[src/rtl/gf2_pkg.sv]
// Shared encodings for the GF(2) shift-register column: row select codes,
// command opcodes and the sequencer state type.
package gf2_pkg;

    localparam logic [1:0] SEL_NOP = 2'b00;
    localparam logic [1:0] SEL_SHL = 2'b01;
    localparam logic [1:0] SEL_SHR = 2'b10;
    localparam logic [1:0] SEL_SHD = 2'b11;

    localparam logic [1:0] OP_LOAD   = 2'b00;
    localparam logic [1:0] OP_ROTL   = 2'b01;
    localparam logic [1:0] OP_ROTR   = 2'b10;
    localparam logic [1:0] OP_UNLOAD = 2'b11;

    typedef enum logic [1:0] {
        ST_IDLE   = 2'd0,
        ST_LOAD   = 2'd1,
        ST_ROT    = 2'd2,
        ST_UNLOAD = 2'd3
    } state_e;

    function automatic int max2(input int a, input int b);
        return (a > b) ? a : b;
    endfunction

endpackage

[src/rtl/gf2_step_cnt.sv]
// Loadable down-counter that tracks remaining steps of the current command;
// reports zero and last-step flags.
module gf2_step_cnt #(
    parameter int W = 6
) (
    input  logic         clk,
    input  logic         reset,
    input  logic         load_i,
    input  logic [W-1:0] load_val_i,
    input  logic         dec_i,
    output logic         zero_o,
    output logic         last_o
);

    logic [W-1:0] cnt_q;
    logic [W-1:0] cnt_d;

    assign zero_o = (cnt_q == '0);
    assign last_o = (cnt_q == W'(1));

    // Decrement saturates at zero so a stray enable cannot wrap the count.
    always_comb begin
        cnt_d = cnt_q;
        if (load_i)
            cnt_d = load_val_i;
        else if (dec_i && !zero_o)
            cnt_d = cnt_q - W'(1);
    end

    always_ff @(posedge clk or posedge reset) begin
        if (reset)
            cnt_q <= '0;
        else
            cnt_q <= cnt_d;
    end

endmodule

[src/rtl/gf2_sr_seq.sv]
// Command sequencer for a column of M cascaded N-bit GF(2) shift-register rows:
// loads, rotates and unloads the column via a broadcast select.
module gf2_sr_seq
    import gf2_pkg::*;
#(
    parameter int N  = 32,
    parameter int M  = 32,
    parameter int AW = $clog2(N)
) (
    input  logic          clk,
    input  logic          reset,
    input  logic          cmd_valid,
    output logic          cmd_ready,
    input  logic [1:0]    cmd_op,
    input  logic [AW-1:0] cmd_amt,
    input  logic          in_valid,
    output logic          in_ready,
    input  logic [N-1:0]  in_data,
    output logic          out_valid,
    input  logic          out_ready,
    output logic [N-1:0]  out_data,
    output logic [1:0]    arr_sel,
    output logic [N-1:0]  arr_din,
    input  logic [N-1:0]  arr_dout,
    output logic          busy,
    output logic          done
);

    localparam int CW = max2(AW, $clog2(M + 1));

    state_e        state_q;
    logic          dir_q;
    logic          done_q;

    logic          accept;
    logic          is_rot;
    logic          amt_zero;
    logic          advance;
    logic          cnt_load;
    logic [CW-1:0] cnt_load_val;
    logic          cnt_zero;
    logic          cnt_last;

    assign accept       = cmd_valid && (state_q == ST_IDLE);
    assign is_rot       = (cmd_op == OP_ROTL) || (cmd_op == OP_ROTR);
    assign amt_zero     = (cmd_amt == '0);
    assign cnt_load     = accept && !(is_rot && amt_zero);
    assign cnt_load_val = is_rot ? CW'(cmd_amt) : CW'(M);

    assign cmd_ready = (state_q == ST_IDLE);
    assign busy      = (state_q != ST_IDLE);
    assign in_ready  = (state_q == ST_LOAD);
    assign out_valid = (state_q == ST_UNLOAD);
    assign out_data  = arr_dout;
    assign done      = done_q;

    // One array step per accepted word (LOAD/UNLOAD) or per cycle (ROT).
    always_comb begin
        advance = 1'b0;
        arr_sel = SEL_NOP;
        arr_din = '0;
        case (state_q)
            ST_LOAD: begin
                advance = in_valid;
                if (in_valid) begin
                    arr_sel = SEL_SHD;
                    arr_din = in_data;
                end
            end
            ST_ROT: begin
                advance = 1'b1;
                arr_sel = dir_q ? SEL_SHR : SEL_SHL;
            end
            ST_UNLOAD: begin
                advance = out_ready;
                if (out_ready)
                    arr_sel = SEL_SHD;
            end
            default: ;
        endcase
    end

    gf2_step_cnt #(.W(CW)) u_cnt (
        .clk        (clk),
        .reset      (reset),
        .load_i     (cnt_load),
        .load_val_i (cnt_load_val),
        .dec_i      (advance),
        .zero_o     (cnt_zero),
        .last_o     (cnt_last)
    );

    always_ff @(posedge clk or posedge reset) begin
        if (reset) begin
            state_q <= ST_IDLE;
            dir_q   <= 1'b0;
            done_q  <= 1'b0;
        end else begin
            done_q <= 1'b0;
            case (state_q)
                ST_IDLE: begin
                    if (accept) begin
                        case (cmd_op)
                            OP_LOAD:   state_q <= ST_LOAD;
                            OP_UNLOAD: state_q <= ST_UNLOAD;
                            default: begin
                                dir_q <= (cmd_op == OP_ROTR);
                                // A zero-length rotate completes without touching the array.
                                if (amt_zero)
                                    done_q <= 1'b1;
                                else
                                    state_q <= ST_ROT;
                            end
                        endcase
                    end
                end
                default: begin
                    if (advance && cnt_last) begin
                        state_q <= ST_IDLE;
                        done_q  <= 1'b1;
                    end else if (cnt_zero) begin
                        state_q <= ST_IDLE;
                    end
                end
            endcase
        end
    end

endmodule

[config.mk]
export PLATFORM = asap7
export DESIGN_NAME = gf2_sr_seq
export DESIGN_NICKNAME = d
export VERILOG_FILES = /design/src/rtl/gf2_pkg.sv /design/src/rtl/gf2_step_cnt.sv /design/src/rtl/gf2_sr_seq.sv
export SDC_FILE = /design/constraint.sdc
export NUM_CORES = 1
export LEC_CHECK = 0
export BUFFER_PORTS_ARGS = -buffer_cell BUFx2_ASAP7_75t_R
export CORE_MARGIN = 1.5
export CORE_UTILIZATION = 25
export CORNER = BC
export CTS_BUF_LIST = BUFx8_ASAP7_75t_R BUFx16f_ASAP7_75t_R
export DETAILED_ROUTE_END_ITERATION = 7
export PLACE_DENSITY = 0.7
export REMOVE_ABC_BUFFERS = 1
export SYNTH_ARGS = -nofsm -noshare
export SYNTH_HDL_FRONTEND = slang
export SYNTH_HIERARCHICAL = 1
export SYNTH_MINIMUM_KEEP_SIZE = 0
export SYNTH_SLANG_ARGS = --single-unit
[constraint.sdc]
# times in ps, capacitances in fF
create_clock -name clk -period 201 [get_ports clk]
set_clock_uncertainty 15 [all_clocks]
set_input_delay 10.05 -clock clk [delete_from_list [all_inputs] [get_ports clk]]
set_output_delay 10.05 -clock clk [all_outputs]
set_load 5 [all_outputs]
==> impl_results.md, run 1 <==
* Clock slew at reported path FFs at 9 ps
* Die height at 11.3 um
* Synth Area per Inst at 0.110 sq um
* Worst Path Arrival at 173 ps
* Placed cell area at 23.6 sq um
* Setup crit start kind: flip-flop
* Simple-gate share of the synthesized area at 38.7%
* Synthesized-area fraction occupied by adder cells at 0.755%
* Status: completed
* Pin count of the biggest net entering global routing at 17
* Slowest-stage cell, CP: DFFASRHQNx1
* Final nets at 319
* Filler Cell Count at 362
* Buffer levels on the longest clock path at 2
* Largest family of logic cells by synthesized area: simple AND/OR/NAND/NOR gates
* RePlAce Congestion at 0.566
* Remaining antenna violation count at 0
* Reg-to-reg startpoint: state_q[0]$_DFFE_PP0P_
* DR WL M3 at 244 um
* Detailed-route wire length per cell at 2.36 um
* Compound-Gate Fraction of Synth Area at 15.9%
* Commonest non-fill, non-tap cell in the layout: BUFx2
* Total core area at 67.4 sq um
* M4 WL post-DR at 165 um
* Rows at 30
* Total GRT Usage at 6.57%
* Vias in the first global route at 1,645
* Gate Count Post-Synth at 158
* Max stage delay on crit path at 47 ps
* Cell variety after synth at 33
* DIE AREA at 129 sq um
* Final WL at 714 um
* Initial Util at 25.8%
* Fraction of layout cells with a size suffix above 1 at 72.3%
* Critical Path Fanout Max at 16
* Final std cells w/o fill at 302
* Max IR drop VDD at 5.70 mV
* CTS root buf: BUFx8
* H-Tree Depth at 1
* Crit share post-route at 98.4%
* Max-Cap Viols at 0
* Clock sinks at 10
* Die Wd at 11.3 um
* Hold Crit Start: in_valid
* Syn Std Cell Area at 17.4 sq um
* Final Cell Area at 26.1 sq um
* CP delay by family, top: flip-flops
* Syn-to-layout area delta at 50.2%
* Pins Over Slew Limit at 0
* # setup viols final at 0
* Setup TNS Final at 0 ps
* Final global-route overflow total at 0
* I/O Buffers at 82
* Ant. Diodes at 0
* Vias/cell at 5.54
* Maximum clock rate at 5.05 GHz
* Crit path buf inv count at 3
* First-pass GRT wire length at 979 um
* Ys Warns at 33
* Class of the worst hold path: input pin to flip-flop
* DRT iter0 DRCs at 25
* Sequential Area at 3.79 sq um
* Slew Limit Headroom at 86.3%
* Routed vias at 1,672
* Crit-path cells: INVx3 -> BUFx4f -> AND3x4 -> AND2x2 -> BUFx2
* Worst setup path startpoint: state_q[0]$_DFFE_PP0P_
* Critical setup path kind: flip-flop to output pin
* Area of the multi-input gates at 9.99 sq um
* Final HPWL from detailed placement at 642 um
* Drt first pass iters at 3
* Synthesized flop and latch total at 10
* Leak at 16.6 nW
* Endpoint class of the critical path: output pin
* WL M2 at 168 um
* Most frequent cells in the layout: 68 x BUFx2, 41 x AND2x2, 39 x BUFx3
* PwrDens at 35,000 mW/mm^2
* Post-Place Cells at 282
* CTS tree: built
* Final min period at 198 ps
* Worst Tran Pin Value at 43.8 ps
* Hold Violations, Final at 0
* Seq/Total Area, Yosys at 21.8%
* CTS Buf Count at 3
* DRC viols at 0
* Skew-Pair Late Insertion Delay at 32 ps
* WP data required at 176 ps
* # IOs at 147
* XOR/XNOR share of the synthesized area at 0.923%
* Final total power at 0.913 mW
## where the power goes
group	total (mW)	switching, mW	internal [mW]
Sequential	0.157	0.0352	0.122
Combinational	0.636	0.320	0.316
Clock	0.120	0.0304	0.0895
## cells in the mapped netlist
library cell | instances | area (sq um)
AO33x2 | 1 | 0.146
AND5x2 | 1 | 0.292
BUFx6f | 1 | 0.146
TIEHIx1 | 2 | 0.0875
OR5x1 | 1 | 0.117
INVx3 | 2 | 0.146
AOI211x1 | 1 | 0.175
NAND3x2 | 1 | 0.292
AND4x2 | 3 | 0.350
AND3x4 | 2 | 0.408
OA21x2 | 2 | 0.204
OR3x1 | 1 | 0.0875
OAI21x1 | 2 | 0.233
NOR2x1 | 3 | 0.262
AO32x1 | 2 | 0.233
AND5x1 | 1 | 0.117
OA22x2 | 2 | 0.292
OA31x2 | 2 | 0.437
DFFASRHQNx1 | 10 | 3.79
AOI21x1 | 1 | 0.117
XOR2x2 | 1 | 0.160
AND2x2 | 41 | 3.59
OR2x2 | 1 | 0.0875
NAND2x1 | 2 | 0.175
NAND3x1 | 1 | 0.160
INVx1 | 15 | 0.656
OA211x2 | 1 | 0.117
BUFx2 | 32 | 2.33
BUFx3 | 5 | 0.437
AO21x1 | 6 | 0.525
MAJx2 | 1 | 0.131
AO221x1 | 2 | 0.292
AND3x1 | 9 | 0.787
## sequential cells by signal, summed over array words and instances (netlist names)
register	count
dir_q	1
u_cnt/cnt_q	6
state_q	2
done	1
## final cells by class
class	count	area share, %
sequential	10	14.5
timing repair buffer	109	33.1
multi-input combinational	92	38.3
inverter	17	3.07
clock buffer	4	2.68
tie	10	1.68
tap	60	6.70
## kinds of logic (layout without fill, tap and decap cells)
family | count (synthesis) | after routing
other cells | 2 | 10
compound gates | 22 | 22
buf+inv | 55 | 130
fa+ha+maj | 1 | 1
simple gates | 67 | 68
xor+xnor | 1 | 1
flops | 10 | 10
## worst paths after layout
kind | slack, ps | depth (start not counted) | end
worst min-delay path | 3 | 3 | done$_DFF_PP0_
max in group asynchronous | 148 | 6 | state_q[0]$_DFFE_PP0P_
worst min register to register | 50 | 3 | u_cnt/cnt_q[0]$_DFFE_PP0P_
min in group asynchronous | 7 | 5 | u_cnt/cnt_q[4]$_DFFE_PP0P_
worst max-delay path | 3 | 5 | arr_din[28]
worst max register to register | 4 | 7 | u_cnt/cnt_q[2]$_DFFE_PP0P_
## per-layer routing
layer	GRT usage [%]	vias to the layer above	share of wire (%)
M4	7.69	108	23
M2	8.90	795	24
M6	0.808	4	1.3
M3	9.12	114	34
M7	0	-	0
M5	7.69	6	18
M1	-	645	-
## repair_timing
action,4_1_cts,5_1_grt
gates cloned,1,0
endpoints found under the hold margin,16,0
endpoints found under the setup margin,32,34
resized for setup,2,27
hold buffers,12,0
pin swaps,1,1
setup buffers,1,2
## worst register-to-register path, stage by stage (launching register included)
cell,delay [ps]
DFFASRHQNx1,47
BUFx3,19
OR3x1,22
AND2x2,19
BUFx3,17
AND3x1,17
OAI21x1,10
OA22x2,18
## through the flow
stage                     utilization [%]  worst slack (ps)  hold WS, ps
after floorplan                         -             -17.9        -9.69
after global placement               35.0              17.2         5.09
after global routing                 38.7           -0.0810         2.80
final                                38.7              3.16         3.44
after detailed placement             35.0              15.5         5.01
after CTS                            37.9              1.15         2.11
Power figures use the tool's default switching activity.
==> inputs of run 2 (changes only) <==
--- a/config.mk
+++ b/config.mk
@@ -11,7 +11,7 @@
 export CORNER = BC
 export CTS_BUF_LIST = BUFx8_ASAP7_75t_R BUFx16f_ASAP7_75t_R
 export DETAILED_ROUTE_END_ITERATION = 7
-export PLACE_DENSITY = 0.7
+export PLACE_DENSITY = 0.68
 export REMOVE_ABC_BUFFERS = 1
 export SYNTH_ARGS = -nofsm -noshare
 export SYNTH_HDL_FRONTEND = slang
==> constraint.sdc (replaced) <==
# times in ps, capacitances in fF
create_clock -name clk -period 190 [get_ports clk]
set_clock_uncertainty 15 [all_clocks]
set_input_delay 9.5 -clock clk [delete_from_list [all_inputs] [get_ports clk]]
set_output_delay 9.5 -clock clk [all_outputs]
set_load 5 [all_outputs]
==> run 2 against run 1 <==
  * Sequential power up 5%
  * Global-route usage about the same
  * Largest cell class unchanged
  * Non-clock buffer count up 1
  * Utilization up 3.8 points
  * Flip-flop and latch count unchanged
  * Wire length up 3.9%
  * The run now ends with negative setup slack unresolved
  * Cell area up 9.8%
==> impl_results.md, run 2 (same netlist as run 1, synthesis figures left out) <==
* Status: finished with violations
* Failing checks: negative setup slack
* DRC viols at 0
* H-Tree Depth at 1
* Buffer levels on the longest clock path at 2
* PwrDens at 35,800 mW/mm^2
* Routed vias at 1,739
* Top reg by flops: u_cnt/cnt_q
* Max-Cap Viols at 0
* Initial Util at 25.8%
* Unrepaired setup endpoints after global routing: yes
* WP data required at 194 ps
* Leak at 20.1 nW
* Post-Place Cells at 282
* Total core area at 67.4 sq um
* # setup viols final at 9
* Remaining antenna violation count at 0
* Worst hold slack at 3.11 ps
* Final global-route overflow total at 0
* Part of the power in registers at 16.1%
* Hold Violations, Final at 0
* Final total power at 1.02 mW
* CTS tree: built
* CTS Buf Count at 3
* DIE AREA at 129 sq um
* Final std cells w/o fill at 304
* Worst Tran Pin Value at 45.4 ps
* Most frequent cells in the layout: 60 x BUFx2, 25 x AND2x2, 25 x BUFx3
* Fraction of layout cells with a size suffix above 1 at 73.0%
* # IOs at 147
* Net Sw Frac at 42.4%
* Pin count of the biggest net entering global routing at 10
* DRT iter0 DRCs at 17
* Vias in the first global route at 1,611
* Final HPWL from detailed placement at 636 um
* Crit share post-route at 102%
* Vias/cell at 5.72
* Placed cell area at 23.6 sq um
* Critical setup path kind: flip-flop to flip-flop
* Maximum clock rate at 5.16 GHz
* Psw at 0.435 mW
* First-pass GRT wire length at 992 um
* Max reg flops at 6
* Final WL at 742 um
* Syn-to-layout area delta at 64.9%
* Die height at 11.3 um
* Pins Over Slew Limit at 0
* I/O Buffers at 82
* Die Wd at 11.3 um
* Ant. Diodes at 0
* Final Cell Area at 28.6 sq um
* Filler Cell Count at 368
* Skew-Pair Late Insertion Delay at 32 ps
* Class of the worst hold path: input pin to flip-flop
* Max IR drop VDD at 6.05 mV
* Setup slack after layout at -3.87 ps
* Rows at 30
* Endpoint class of the critical path: flip-flop
* Clock sinks at 10
* RePlAce Congestion at 0.540
* CTS root buf: BUFx8
* Internal power at 0.590 mW
* Biggest regs: u_cnt/cnt_q x6, state_q x2
* Total GRT Usage at 6.61%
* Drt first pass iters at 3
* Clock slew at reported path FFs at 9 ps
* Detailed-route wire length per cell at 2.44 um
* Final min period at 194 ps
* Final nets at 322
* Commonest non-fill, non-tap cell in the layout: BUFx2
* Slew Limit Headroom at 85.8%
* Clk network pwr share at 9.9%
* Worst Path Arrival at 197 ps
* Critical Path Fanout Max at 5
* Logic pwr share at 74.0%
* Setup crit start kind: flip-flop
==> run 2: area by class of cell <==
cell class / count / area, sq um / area share [%]
tie: 10 / 0.437 / 1.53
multi-input combinational: 94 / 11.3 / 39.5
tap: 60 / 1.75 / 6.11
sequential: 10 / 3.79 / 13.2
inverter: 17 / 0.816 / 2.85
timing repair buffer: 110 / 10.0 / 34.9
clock buffer: 3 / 0.525 / 1.83
==> run 2: routing by layer <==
| metal | share of wire, % | wire length, um | global-route usage, % |
|---|---|---|---|
| M2 | 23 | 169 | 9.17 |
| M3 | 35 | 257 | 8.94 |
| M4 | 21 | 159 | 6.93 |
| M5 | 19 | 139 | 8.18 |
| M6 | 2.3 | 17 | 1.57 |
| M7 | 0 | 0 | 0 |
==> run 2: through the flow <==
stage | worst slack (ps) | utilization, % | setup TNS (ps)
floorplan | -28.9 | - | -103
global placement | 5.85 | 35.0 | 0
detailed placement | 3.87 | 35.0 | 0
CTS | -1.79 | 39.1 | -2.69
global route | -6.07 | 42.5 | -61.0
finish | -3.87 | 42.5 | -15.9
==> run 2: worst paths after layout <==
kind | startpoint | end | slack (ps) | cells after the start
worst max-delay path | state_q[1]$_DFFE_PP0P_ | u_cnt/cnt_q[4]$_DFFE_PP0P_ | -4 | 7
worst min-delay path | cmd_amt[3] | u_cnt/cnt_q[3]$_DFFE_PP0P_ | 3 | 4
worst max register to register | state_q[1]$_DFFE_PP0P_ | u_cnt/cnt_q[4]$_DFFE_PP0P_ | -4 | 7
worst min register to register | u_cnt/cnt_q[0]$_DFFE_PP0P_ | u_cnt/cnt_q[0]$_DFFE_PP0P_ | 50 | 3
max in group asynchronous | reset | state_q[1]$_DFFE_PP0P_ | 138 | 6
min in group asynchronous | reset | u_cnt/cnt_q[3]$_DFFE_PP0P_ | 6 | 5
==> run 2: timing repair <==
item                                    CTS  global route
setup buffers                             4             0
endpoints found under the setup margin   34            40
gates cloned                              3             0
endpoints found under the hold margin    16             0
pin swaps                                 5            19
gates resized for setup                  23            73
hold buffers                             12             0
==> run 2: worst max-delay path: stages, from the launching register on <==
cell and delay, ps:
DFFASRHQNx1 45, BUFx3 19, INVx2 6, AO21x1 13, AND2x2 19, BUFx6f 15
AND5x2 28, OA31x2 19
==> run 2: power groups by stage <==
| stage | Combinational, mW | Clock [mW] | Sequential, mW |
|---|---|---|---|
| CTS | 0.706 | 0.102 | 0.165 |
| global route | 0.782 | 0.104 | 0.167 |
| global placement | 0.618 | 0 | 0.168 |
| floorplan | 0.399 | 0 | 0.206 |
| finish | 0.758 | 0.102 | 0.165 |
| detailed placement | 0.622 | 0 | 0.170 |
==> inputs of run 3 (changes only) <==
--- a/config.mk
+++ b/config.mk
@@ -6,7 +6,6 @@
 export NUM_CORES = 1
 export LEC_CHECK = 0
 export BUFFER_PORTS_ARGS = -buffer_cell BUFx2_ASAP7_75t_R
-export CORE_MARGIN = 1.5
 export CORE_UTILIZATION = 25
 export CORNER = BC
 export CTS_BUF_LIST = BUFx8_ASAP7_75t_R BUFx16f_ASAP7_75t_R
==> constraint.sdc (replaced) <==
# times in ps, capacitances in fF
create_clock -name clk -period 220 [get_ports clk]
set_clock_uncertainty 15 [all_clocks]
set_input_delay 11 -clock clk [delete_from_list [all_inputs] [get_ports clk]]
set_output_delay 11 -clock clk [all_outputs]
set_load 5 [all_outputs]
==> run 3 against run 2 <==
  * The run now ends clean
  * Non-clock buffer count down 6
  * First-iteration DRC count rose by 110%
  * Setup slack improved by 9.8 ps
  * Utilization decreased by 5.0 points
  * Critical path depth decreased by 2
  * Combinational power decreased by 29%
  * Die area decreased by 17%
  * Global-route usage up 0.18 points
  * Power fell by 22%
  * Wire length decreased by 15%
  * Sequential power down 9.7%
  * Final cell count is 2.3% lower
  * Largest power group unchanged
==> impl_results.md, run 3 (same netlist as run 1, synthesis figures left out) <==
* Status: completed
* Vias/cell at 5.61
* Max-Cap Viols at 0
* Total core area at 66.9 sq um
* Hold Path End: done$_DFF_PP0_
* M4 Usage GRT at 7.22%
* H-Tree Depth at 1
* Pins Over Slew Limit at 0
* Initial Util at 26.0%
* RePlAce Congestion at 0.549
* Reg2reg end: u_cnt/cnt_q[3]$_DFFE_PP0P_
* Ant. Diodes at 0
* Leak at 15.2 nW
* Critical setup path kind: flip-flop to output pin
* Pre-CTS setup slack at 17.7 ps
* Buffer levels on the longest clock path at 2
* Crit path buf inv count at 3
* Vias in the first global route at 1,631
* WHS Path Cells at 3
* Maximum clock rate at 4.67 GHz
* Max IR drop VDD at 4.90 mV
* PwrDens at 31,700 mW/mm^2
* DRT iter0 DRCs at 36
* Routed vias at 1,667
* Class of the worst hold path: input pin to flip-flop
* Rows at 30
* DRC viols at 0
* Grt M3 use at 7.97%
* CTS Buf Count at 3
* DIE AREA at 107 sq um
* WP data required at 194 ps
* Final global-route overflow total at 0
* Clock slew at reported path FFs at 9 ps
* Post-CTS sizing at 0
* CTS root buf: BUFx8
* Final WL at 628 um
* Max stage delay on crit path at 50 ps
* Unrepaired setup endpoints after global routing: no
* Fraction of layout cells with a size suffix above 1 at 71.7%
* Endpoint class of the critical path: output pin
* Die height at 10.3 um
* CP delay by family, top: simple AND/OR/NAND/NOR gates
* Drt first pass iters at 3
* Final HPWL from detailed placement at 560 um
* Worst Path Arrival at 188 ps
* # setup viols final at 0
* Skew-Pair Late Insertion Delay at 32 ps
* Worst setup path startpoint: state_q[0]$_DFFE_PP0P_
* Setup TNS Final at 0 ps
* Syn-to-layout area delta at 44.4%
* Reg-to-reg startpoint: state_q[1]$_DFFE_PP0P_
* Hold Crit Start: in_valid
* Remaining antenna violation count at 0
* Final std cells w/o fill at 297
* Setup slack after layout at 5.95 ps
* Die Wd at 10.3 um
* Final total power at 0.796 mW
* Worst R2R Setup Slack at 7 ps
* Pin count of the biggest net entering global routing at 33
* Final min period at 214 ps
* Layout Utilization at 37.5%
* First-pass GRT wire length at 897 um
* Clock sinks at 10
* Crit share post-route at 97.3%
* Commonest non-fill, non-tap cell in the layout: BUFx2
* Slew Limit Headroom at 86.3%
* Hold Violations, Final at 0
* Biggest regs: u_cnt/cnt_q x6, state_q x2
* Crit-path cells: INVx3 -> BUFx3 -> AND3x2 -> AND2x2 -> BUFx2
* Critical Path Fanout Max at 16
* CTS tree: built
* Total GRT Usage at 6.80%
* Slowest-stage cell, CP: DFFASRHQNx1
* Most frequent cells in the layout: 94 x BUFx2, 41 x AND2x2, 15 x INVx1
* Filler Cell Count at 392
* M2 usage at 10.2%
* Busiest grt layer: M2
* Final nets at 314
* # IOs at 147
* I/O Buffers at 82
* Post-Place Cells at 278
* Top reg by flops: u_cnt/cnt_q
* Worst Tran Pin Value at 43.8 ps
* Detailed-route wire length per cell at 2.11 um
* Reg2reg path depth at 7
* Setup crit start kind: flip-flop
* Max reg flops at 6
## run 3: cell count changes in the layout (fill, tap and decap cells not counted), sizes merged
cell,delta
BUF,-5
AND3,-2
## run 3: routing by layer
metal	part of all wire, %	routed length (um)
M2	27	169
M3	29	182
M4	20	127
M5	19	121
M6	2.1	13
M7	2.2	14
## run 3: worst max-delay path by stage
stage                                      end  cells past startpoint
CTS                                arr_din[25]                      4
detailed placement  u_cnt/cnt_q[3]$_DFFE_PP0P_                      6
global route        u_cnt/cnt_q[3]$_DFFE_PP0P_                      7
finish                              arr_din[6]                      5
floorplan           u_cnt/cnt_q[3]$_DFFE_PP0P_                      6
global placement    u_cnt/cnt_q[3]$_DFFE_PP0P_                      6
## run 3: what timing repair did
action,4_1_cts,5_1_grt
endpoints found under the setup margin,0,30
hold endpoints to repair,16,0
hold buffers,12,0
setup buffers,0,2
## run 3: cell type report
cell class / count / area, sq um / share of cell area (%)
Inverter: 17 / 0.802 / 3.20
Multi-Input combinational cell: 92 / 9.89 / 39.4
Clock buffer: 4 / 0.700 / 2.79
Tie cell: 10 / 0.437 / 1.74
Sequential cell: 10 / 3.79 / 15.1
Tap cell: 60 / 1.75 / 6.97
Timing Repair Buffer: 104 / 7.73 / 30.8
## run 3: tightest hold or removal path, cell delays in order
cell and delay [ps]:
BUFx2 15, AO21x1 16, AO33x2 18
## run 3: report_power, final
| group | leakage (nW) | internal, mW | switching [mW] |
|---|---|---|---|
| registers | 1.14 | 0.111 | 0.0381 |
| logic | 13.5 | 0.257 | 0.279 |
| clock network | 0.609 | 0.0818 | 0.0283 |
| total | 15.2 | 0.450 | 0.345 |
## run 3: metrics by stage
step | area (sq um) | hold WS, ps
2_1_floorplan | 14.8 | -8.74
3_5_place_dp | 23.2 | 6.29
5_1_grt | 25.1 | 4.55
3_3_place_gp | 23.2 | 5.80
6_report | 25.1 | 2.83
4_1_cts | 24.8 | 1.05
